**src/rtl/frontend_backend_fifo.sv**
```systemverilog
// -----------------------------------------------------------------------------
// frontend_backend_fifo
//
// Decoupling queue between the frontend ISU stage and the backend execute
// stage. Accepts at most one frontend packet per cycle and returns them in
// program order over a valid/ready handshake. A pipeline flush discards every
// queued packet.
//
// Ports:
//   clk          clock; all state updates on the rising edge
//   rst          synchronous active-low reset
//   flush        pipeline flush (redirect); empties the queue, wins over push/pop
//   in_packet    packet from the frontend; its leading valid bit marks a real op
//   in_stall     frontend ISU hazard stall; in_packet is being held, do not take it
//   backend_busy backpressure to the frontend; 1 when the queue is full
//   out_packet   head entry, all zeros when the queue is empty
//   out_valid    head entry is valid
//   out_ready    backend consumes the head entry this cycle
//   fifo_count   current occupancy, 0..DEPTH
// -----------------------------------------------------------------------------

package frontend_pkg;

   // valid is the most significant field so that it leads the packed vector.
   typedef struct packed {
      logic        valid;
      logic [31:0] pc;
      logic [31:0] instr;
      logic [31:0] rs1_val;
      logic [31:0] rs2_val;
      logic [4:0]  rd;
   } frontend_packet_t;

endpackage

module frontend_backend_fifo
   import frontend_pkg::*;
#(
   parameter int unsigned DEPTH = 8
) (
   input  logic                                 clk,
   input  logic                                 rst,
   input  logic                                 flush,
   input  logic [$bits(frontend_packet_t)-1:0]  in_packet,
   input  logic                                 in_stall,
   output logic                                 backend_busy,
   output logic [$bits(frontend_packet_t)-1:0]  out_packet,
   output logic                                 out_valid,
   input  logic                                 out_ready,
   output logic [$clog2(DEPTH):0]               fifo_count
);

   localparam int unsigned PtrW = $clog2(DEPTH);
   localparam int unsigned CntW = PtrW + 1;

   if (DEPTH < 2 || (DEPTH & (DEPTH - 1)) != 0) begin : g_depth_check
      $error("frontend_backend_fifo: DEPTH must be a power of two and at least 2");
   end

   frontend_packet_t in_pkt;
   frontend_packet_t mem_q [DEPTH];

   logic [PtrW-1:0] rd_ptr_q, rd_ptr_d;
   logic [PtrW-1:0] wr_ptr_q, wr_ptr_d;
   logic [CntW-1:0] count_q,  count_d;

   logic full;
   logic push;
   logic pop;

   assign in_pkt = frontend_packet_t'(in_packet);

   // Status is derived from registered state only, so backend_busy has no
   // combinational path from out_ready or in_packet.
   assign full      = (count_q == CntW'(DEPTH));
   assign out_valid = (count_q != '0);

   // A full queue refuses a push even when a pop happens in the same cycle;
   // the frontend sees backend_busy and holds its packet for the next cycle.
   assign push = in_pkt.valid & ~in_stall & ~full & ~flush;
   assign pop  = out_valid & out_ready & ~flush;

   always_comb begin
      rd_ptr_d = rd_ptr_q;
      wr_ptr_d = wr_ptr_q;
      count_d  = count_q;

      if (flush) begin
         rd_ptr_d = '0;
         wr_ptr_d = '0;
         count_d  = '0;
      end else begin
         // Pointers are PtrW bits wide and DEPTH is a power of two, so the
         // increment wraps from DEPTH-1 to 0 without extra logic.
         if (push) begin
            wr_ptr_d = wr_ptr_q + PtrW'(1);
         end
         if (pop) begin
            rd_ptr_d = rd_ptr_q + PtrW'(1);
         end
         unique case ({push, pop})
            2'b10:   count_d = count_q + CntW'(1);
            2'b01:   count_d = count_q - CntW'(1);
            default: count_d = count_q;
         endcase
      end
   end

   always_ff @(posedge clk) begin
      if (!rst) begin
         rd_ptr_q <= '0;
         wr_ptr_q <= '0;
         count_q  <= '0;
      end else begin
         rd_ptr_q <= rd_ptr_d;
         wr_ptr_q <= wr_ptr_d;
         count_q  <= count_d;
      end
   end

   // Storage is not reset; only slots between rd_ptr and wr_ptr are ever read.
   always_ff @(posedge clk) begin
      if (push) begin
         mem_q[wr_ptr_q] <= in_pkt;
      end
   end

   always_comb begin
      out_packet = '0;
      if (out_valid) begin
         out_packet = mem_q[rd_ptr_q];
      end
   end

   assign backend_busy = full;
   assign fifo_count   = count_q;

   // Simulation-only sanity checks.
   a_count_bound: assert property (@(posedge clk) disable iff (!rst)
      count_q <= CntW'(DEPTH));

   a_no_empty_pop: assert property (@(posedge clk) disable iff (!rst)
      !(pop && count_q == '0));

   a_head_stable: assert property (@(posedge clk) disable iff (!rst)
      (out_valid && !out_ready && !flush) |=> $stable(out_packet));

endmodule

```
**config.mk**
```make
export PLATFORM = ihp-sg13g2
export DESIGN_NAME = frontend_backend_fifo
export DESIGN_NICKNAME = d
export VERILOG_FILES = /design/src/rtl/frontend_backend_fifo.sv
export SDC_FILE = /design/constraint.sdc
export NUM_CORES = 1
export LEC_CHECK = 0
export BUFFER_PORTS_ARGS = -buffer_cell sg13g2_buf_2
export CAP_MARGIN = 15
export CORE_AREA = 22 22 419 422
export DETAILED_ROUTE_END_ITERATION = 7
export DIE_AREA = 0 0 441 444
export PLACE_DENSITY = 0.81
export SETUP_SLACK_MARGIN = 0.02
export SYNTH_ARGS = -nofsm -noshare
export SYNTH_HDL_FRONTEND = slang
export SYNTH_SLANG_ARGS = --single-unit
```
**constraint.sdc**
```tcl
create_clock -name clk -period 1.8 [get_ports clk]
set_clock_uncertainty 0.1 [all_clocks]
set_input_delay 0.18 -clock clk [delete_from_list [all_inputs] [get_ports clk]]
set_output_delay 0.18 -clock clk [all_outputs]
set_load 0.05 [all_outputs]
```
# Yosys cells after proc, flatten, opt, wreduce, memory -nomap -nowiden
# Memories as Yosys holds them, arrays and structs flattened. A register that Yosys moved wholly into a read port is not among the register bits.
# Index checks and enable logic that the tools add are counted.
# totals
ff_bits	10
latch_bits	0
mem_bits_rw	1072
romBits	0
input_bits	139
out_inout_bits	140
elab_cells	29
memories	1
# classes
addsub	4
mul	0
div_mod_pow	0
n_lt_le_gt_ge	0
n_eq_ne	3
shifts	0
n_mux	6
bitwise	9
reduce_logical	3
# mem_list
memory	words	width	read_ports	rd_clocked_by_memory_dff	wr	line	source
mem_q	8	134	1	1	1	61	frontend_packet_t mem_q [DEPTH];
# op_table
op	count
two-way mux 134 bit	1
one-hot mux 4 bit (2 select lines)	1
adder 3 x 1 -> 3 bit (second input constant)	2
two-way mux 3 bit	2
AND 1 bit	5
adder 4 x 1 -> 4 bit (second input constant)	1
equality test 4 bit (second input constant)	1
NOT 1 bit	4
nonzero test 4 bit	1
subtractor 4 x 1 -> 4 bit (second input constant)	1
equality test 2 x 1 -> 1 bit (second input constant)	1
equality test 2 bit (second input constant)	1
two-way mux 1 bit	2
nonzero test 2 bit	1
OR reduction 2 bit	1

# Depth between registers and ports, before layout
# Gate-level depths: netlist of the first run.
# depth
word_depth	6
mapped_depth	11
depth_no_buf	5

# Least setup slack after synthesis of the first run
# No wires, ideal clock.
# synth_path
kind	register to output
startpoint	reg count_q[3], in the netlist fifo_count[3]
endpoint	out out_packet[132]
arrival_ns	1.384
required_ns	1.520
path_slack_ns	0.136
path_stages_with_launch	10
path_buffers	4
cell_sequence	dfrbpq_1 > buf_8 > nor4_2 > inv_4 > and2_2 > buf_8 > buf_16 > buf_16 > a22oi_1 > inv_1
# synth_via
elab_chain_len	2
# synth_rtl
item	line	source
from (decl)	65	logic [CntW-1:0] count_q, count_d;
from (signal assigned)	117	count_q <= count_d;
nonzero test 4 bit	76	assign out_valid = (count_q != '0);
named net out_valid	48	output logic out_valid,
two-way mux 134 bit	130	if (out_valid) begin
to (decl)	47	output logic [$bits(frontend_packet_t)-1:0] out_packet,
# The timed path passes the listed nets, and every way through them passes these cells.

# Final worst setup path of the first run
# layout_path
startpoint	reg count_q[1], in the netlist fifo_count[1]
endpoint	out out_packet[5]
# layout_via
elab_chain_len	2
# layout_rtl
item	line
nonzero test 4 bit	76
two-way mux 134 bit	130
# Every way passes these cells.

==> impl_metrics.yaml, run 1 <==
synth:
  yosysMostFrequentCell: "dfrbpq_1"
  yosysTopAreaCellShare_pct: 56.8
  yosysUniqueCellTypes: 37
  yosys_warnings: 1
  ys_seq_area_share_pct: 56.8
  synthFlopType: "dfrbpq_1"
  syn_inst: 3140
  ys_top_cells_by_area: "dfrbpq_1, mux2_1, mux4_1"
  syn_avg_cell_area_um2: 29.8
  synth.cell_area_um2: 93600
  synth_seq_cells: 1085
  ys_top_cells_by_count: "dfrbpq_1, mux2_1, mux4_1"
  synth_top_area_cell: "dfrbpq_1"
timing:
  drv_fanout: 1
  slew_viol_final: 0
  setup_slack_ns: -0.160
  setup_viol: 127
  rsz0062_at_grt: "true"
  finalCritPeriodShare_pct: 109
  worst_slew_pin_slew_ns: 0.306
  hold_viol: 0
  period_needed_ns: 1.96
  setup_tns_ns: -11.30
  whs_ns: 0.0834
  max_clock_freq_ghz: 0.510
  slew_headroom_pct: 87.8
setup_path:
  worstSetupPathType: "register to primary output"
  cp_cell_sequence: "nor4_2, buf_2, inv_4, and2_2, buf_8, buf_1, buf_4, a22oi_1, inv_1, buf_8"
  max_stage_delay_ns: 0.18
  crit_start: "fifo_count[1]"
  cp_data_arrival_time_ns: 1.68
  cp_slowest_cell: "dfrbpq_2"
  cp_max_fo: 7
  cp_common_cell: "buf_8"
  worstSetupEndpointType: "primary output"
  worst_r2r_path_depth: 10
  r2r_start: "fifo_count[2]"
  startpoint_type: "register"
  required_ns: 1.52
outcome:
  violations: "fanout limit, setup timing"
  status: "finished, violations left"
clock_network:
  cts_sinks: 1085
  clk_pin_slew_worst_paths_ns: 0.02
  numCtsBuffers: 185
  clkLatencyLatePin_ns: 0.41
  tritoncts: "built"
  cts_max_path_buffers: 4
  h-tree-depth: 5
  root_buffer: "buf_16"
place:
  pre_cts_slack_ns: 0.0452
  hpwl_um: 118000
  numPortBuffers: 278
  routabilityCongestion: 0.514
  dpl-instance-area_um2: 101000
routing:
  ant_nets: 0
  vias: 29200
  wl_per_cell_um: 35.0
  drtPass1Iterations: 5
  vias_per_cell: 5.95
  drt_first_iter_violations: 1543
  drc: 0
  drt_wl_total_um: 172000
floorplan:
  dieArea_um2: 196000
  core-area_um2: 157000
  n_tap_cell: 0
  rows: 105
  die_h_um: 444
  io-pin-count: 279
  start_util_pct: 59.5
  dieWidth_um: 441
layout:
  diodes: 0
  area_growth_pct: 23.0
  fin_area_um2: 115000
  layout.nets: 5040
  drive_gt1_share_pct: 17.2
  final_util_pct: 73.2
power:
  leakage_nw: 3730
  ir_worst_vdd_mv: 10.8
  pwr_density_cell_nw_per_um2: 522
global_routing:
  overflow: 0
  antenna_found_initial: 0
  grt_util_all_layers_pct: 11.0
  grt_first_pass_wirelength_um: 254000
  grt_max_degree: 17
  first_global_vias: 32600
min_path:
  min_path_type: "primary input to register"
  hp-start: "in_stall"
  worstHoldPathCells: 5
job:
  cap_violations: 0
==> power by group <==
group / internal, mW / total [mW] / switching [mW]
Sequential: 34.0 / 34.5 / 0.407
Combinational: 1.41 / 2.54 / 1.13
Clock: 15.6 / 23.1 / 7.51
Total: 51.1 / 60.1 / 9.05
==> registers in the layout, indices dropped and copies added (netlist names), named ones only <==
signal	flops
wr_ptr_q	3
fifo_count	4
rd_ptr_q	3
mem_q	1072
==> worst max-delay path: cells and delay by family, from the launching register on <==
family / cells / cell delay [ns]
flip-flops: 1 / 0.18
buffers and inverters: 7 / 0.65
AND/OR/NAND/NOR: 2 / 0.27
AO/OA/AOI/OAI: 1 / 0.16
==> repair_timing <==
item	in CTS	in global routing
hold buffers	139	0
endpoints found under the hold margin	1070	0
pin swaps	34	40
setup endpoints to repair	134	289
gates resized for setup	310	130
setup buffers	23	21
==> final timing paths <==
| check | slack [ns] | to |
|---|---|---|
| min | 0.08 | wr_ptr_q[1] |
| min reg2reg | 0.21 | mem_q[1][133] |
| max reg2reg | 0.08 | mem_q[3][79] |
| max | -0.16 | out_packet[5] |
==> metal layers <==
| metal | vias up | global-route usage, % | wire (um) |
|---|---|---|---|
| Metal3 | 376 | 17.4 | 73500 |
| Metal2 | 13800 | 27.3 | 95600 |
| Metal5 | - | 0 | 1 |
| Metal4 | 2 | 0.131 | 2590 |
| Metal1 | 15100 | - | - |
==> metrics by stage <==
stage                     power [mW]  std cells
after floorplan                 36.3       4224
after global placement          36.8       4536
after detailed placement        36.8       4536
after CTS                       60.0       4892
after global routing            61.3       4908
final                           60.1       4908
==> placed cells by master, fill, tap and decap left out, types with 2 or more instances in the layout <==
cell and n:
inv_1 95, buf_2 249, inv_4 2, mux4_1 268
nor3_1 5, nand3_1 4, nor2_1 8, o21ai_1 4
dfrbpq_1 1081, nand4_1 4, nand3b_1 2, and2_1 2
nor4_2 2, mux2_1 1067, dlygate4sd3_1 139, xor2_1 2
dfrbpq_2 4, nand2_1 5, tiehi 1085, a22oi_1 134
buf_16 218, nand2b_1 6, nor2b_1 4, a21oi_1 7
buf_8 164, nor2_2 2, or2_1 7, buf_1 129
inv_2 42, buf_4 153, nor3_2 6
==> cells by family (layout without fill, tap and decap cells) <==
family          Yosys count  after routing  share of synthesized area (%)
flops                  1085           1085                           56.8
simple gates             62             62                          0.686
xor+xnor                  3              3                         0.0465
mux                    1335           1335                           31.6
compound gates          146            146                           1.67
other cells               1           1085                        0.00775
buf+inv                 508           1192                           9.24
==> cell type report <==
type                            instances  area, um^2
Timing Repair Buffer                  858       12700
Tie cell                             1085        7870
Multi-Input combinational cell       1546       31800
Clock buffer                          194        8780
Fill cell                            5654       42200
Inverter                              140         862
Sequential cell                      1085       53200
No activity file was read; power rests on OpenSTA's default activity.
==> inputs of run 2 (changes only) <==
CORE_AREA = 22 22 636 639   (was 22 22 419 422)
DIE_AREA = 0 0 658 661   (was 0 0 441 444)
PLACE_DENSITY = unset   (was 0.81)
==> impl_metrics.yaml, run 2 (synthesis results as in run 1) <==
routing:
  wl_per_cell_um: 36.5
  drt_first_iter_violations: 836
  ant_nets: 0
  drt_wl_total_um: 181000
  drtPass1Iterations: 4
  vias_per_cell: 5.73
  drc: 0
  vias: 28400
power:
  ir_worst_vdd_mv: 18.1
  pwr_density_cell_nw_per_um2: 513
  power_mw: 60.3
  leakage_nw: 17300
layout:
  largest_register: "mem_q"
  layout.nets: 5092
  final.fill_count: 23500
  final_common_cell: "tiehi"
  largest_reg_flops: 1072
  final_util_pct: 31.1
  layout_common_cells: "tiehi, dfrbpq_1, mux2_1"
  diodes: 0
  fin_area_um2: 118000
  area_growth_pct: 25.5
  drive_gt1_share_pct: 18.2
global_routing:
  antenna_found_initial: 1
  grt_util_all_layers_pct: 5.27
  grt_max_degree: 17
  grt_first_pass_wirelength_um: 264000
  first_global_vias: 32500
  overflow: 0
timing:
  hold_viol: 0
  period_needed_ns: 1.96
  drv_fanout: 1
  rsz0062_at_grt: "true"
  finalCritPeriodShare_pct: 109
  slew_headroom_pct: 89.8
  worst_slew_pin_slew_ns: 0.257
  setup_viol: 132
  slew_viol_final: 0
  setup_slack_ns: -0.159
  max_clock_freq_ghz: 0.510
  setup_tns_ns: -11.31
floorplan:
  n_tap_cell: 0
  die_h_um: 661
  dieWidth_um: 658
  io-pin-count: 279
  dieArea_um2: 435000
  start_util_pct: 24.8
  core-area_um2: 378000
  rows: 163
min_path:
  min_path_type: "register to register"
  whs_endpoint: "mem_q[1][133]"
  hp-start: "mem_q[1][133]"
  worstHoldPathCells: 1
place:
  hpwl_um: 134000
  numPortBuffers: 278
  routabilityCongestion: 0.511
  pre_cts_slack_ns: -0.153
  dpl-instance-area_um2: 102000
clock_network:
  clk_pin_slew_worst_paths_ns: 0.03
  numCtsBuffers: 185
  root_buffer: "buf_16"
  h-tree-depth: 5
  clkLatencyLatePin_ns: 0.43
  cts_sinks: 1085
  cts_max_path_buffers: 4
  tritoncts: "built"
setup_path:
  cp_slowest_cell: "mux4_1"
  max_stage_delay_ns: 0.26
  worstSetupEndpointType: "primary output"
  required_ns: 1.52
  ff2ff_setup_slack_ns: 0.10
  r2r_start: "fifo_count[2]"
  worstSetupPathType: "register to primary output"
  worst_r2r_path_depth: 12
  cp_cell_sequence: "buf_16, buf_8, buf_4, mux4_1, a22oi_1, inv_1, buf_8"
  cp_data_arrival_time_ns: 1.68
  cp_common_cell: "buf_8"
  cp_max_fo: 8
  startpoint_type: "register"
  reg2reg_to: "mem_q[3][35]"
job:
  cap_violations: 0
outcome:
  status: "finished, violations left"
  violations: "fanout limit, setup timing"
run 2: through the flow:
stage / instances / hold WS [ns]
2_1_floorplan: 4224 / 0.163
3_3_place_gp: 4548 / 0.179
3_5_place_dp: 4550 / 0.189
4_1_cts: 4921 / 0.0761
5_1_grt: 4961 / 0.0548
6_report: 4961 / 0.198
run 2: worst max-delay path: cells and delay by family (launching register included):
family	cells	cell delay [ns]
buf+inv	5	0.60
compound gates	1	0.18
flops	1	0.21
mux	1	0.26
run 2: report_power, final:
group | internal [mW] | switching, mW
clock network | 15.6 | 7.74
registers | 34.0 | 0.373
logic | 1.44 | 1.10
run 2: repair_timing:
| action | in CTS | in global routing |
|---|---|---|
| hold endpoints to repair | 1077 | 0 |
| pin swaps | 38 | 39 |
| setup buffers | 32 | 46 |
| setup endpoints to repair | 183 | 456 |
| gates resized for setup | 316 | 202 |
| hold buffers | 144 | 0 |
run 2: worst max-delay path by stage:
stage                   from               to  slack (ns)
2_1_floorplan  fifo_count[3]  out_packet[132]        0.14
3_3_place_gp        register   out_packet[29]       -0.03
3_5_place_dp        register   out_packet[29]       -0.15
4_1_cts        fifo_count[2]  out_packet[122]       -0.42
5_1_grt        fifo_count[2]  out_packet[130]       -0.52
6_report            register   out_packet[73]       -0.16
run 2: metal layers:
metal / global-route usage, % / vias up / routed length [um]
Metal4: 0.0123 / 2 / 1100
Metal5: 0 / - / 20
Metal1: - / 15200 / -
Metal2: 12.2 / 13100 / 95600
Metal3: 9.11 / 130 / 84600
run 2: layout make-up:
class	count	area (um^2)	area share (%)
clock buffers	193	8750	7.45
clock inverters	2	12.7	0.0108
inverters	140	829	0.705
multi-input cells	1546	31800	27.1
flip-flops and latches	1085	53200	45.2
tie cells	1085	7870	6.70
repair buffers	910	15100	12.8
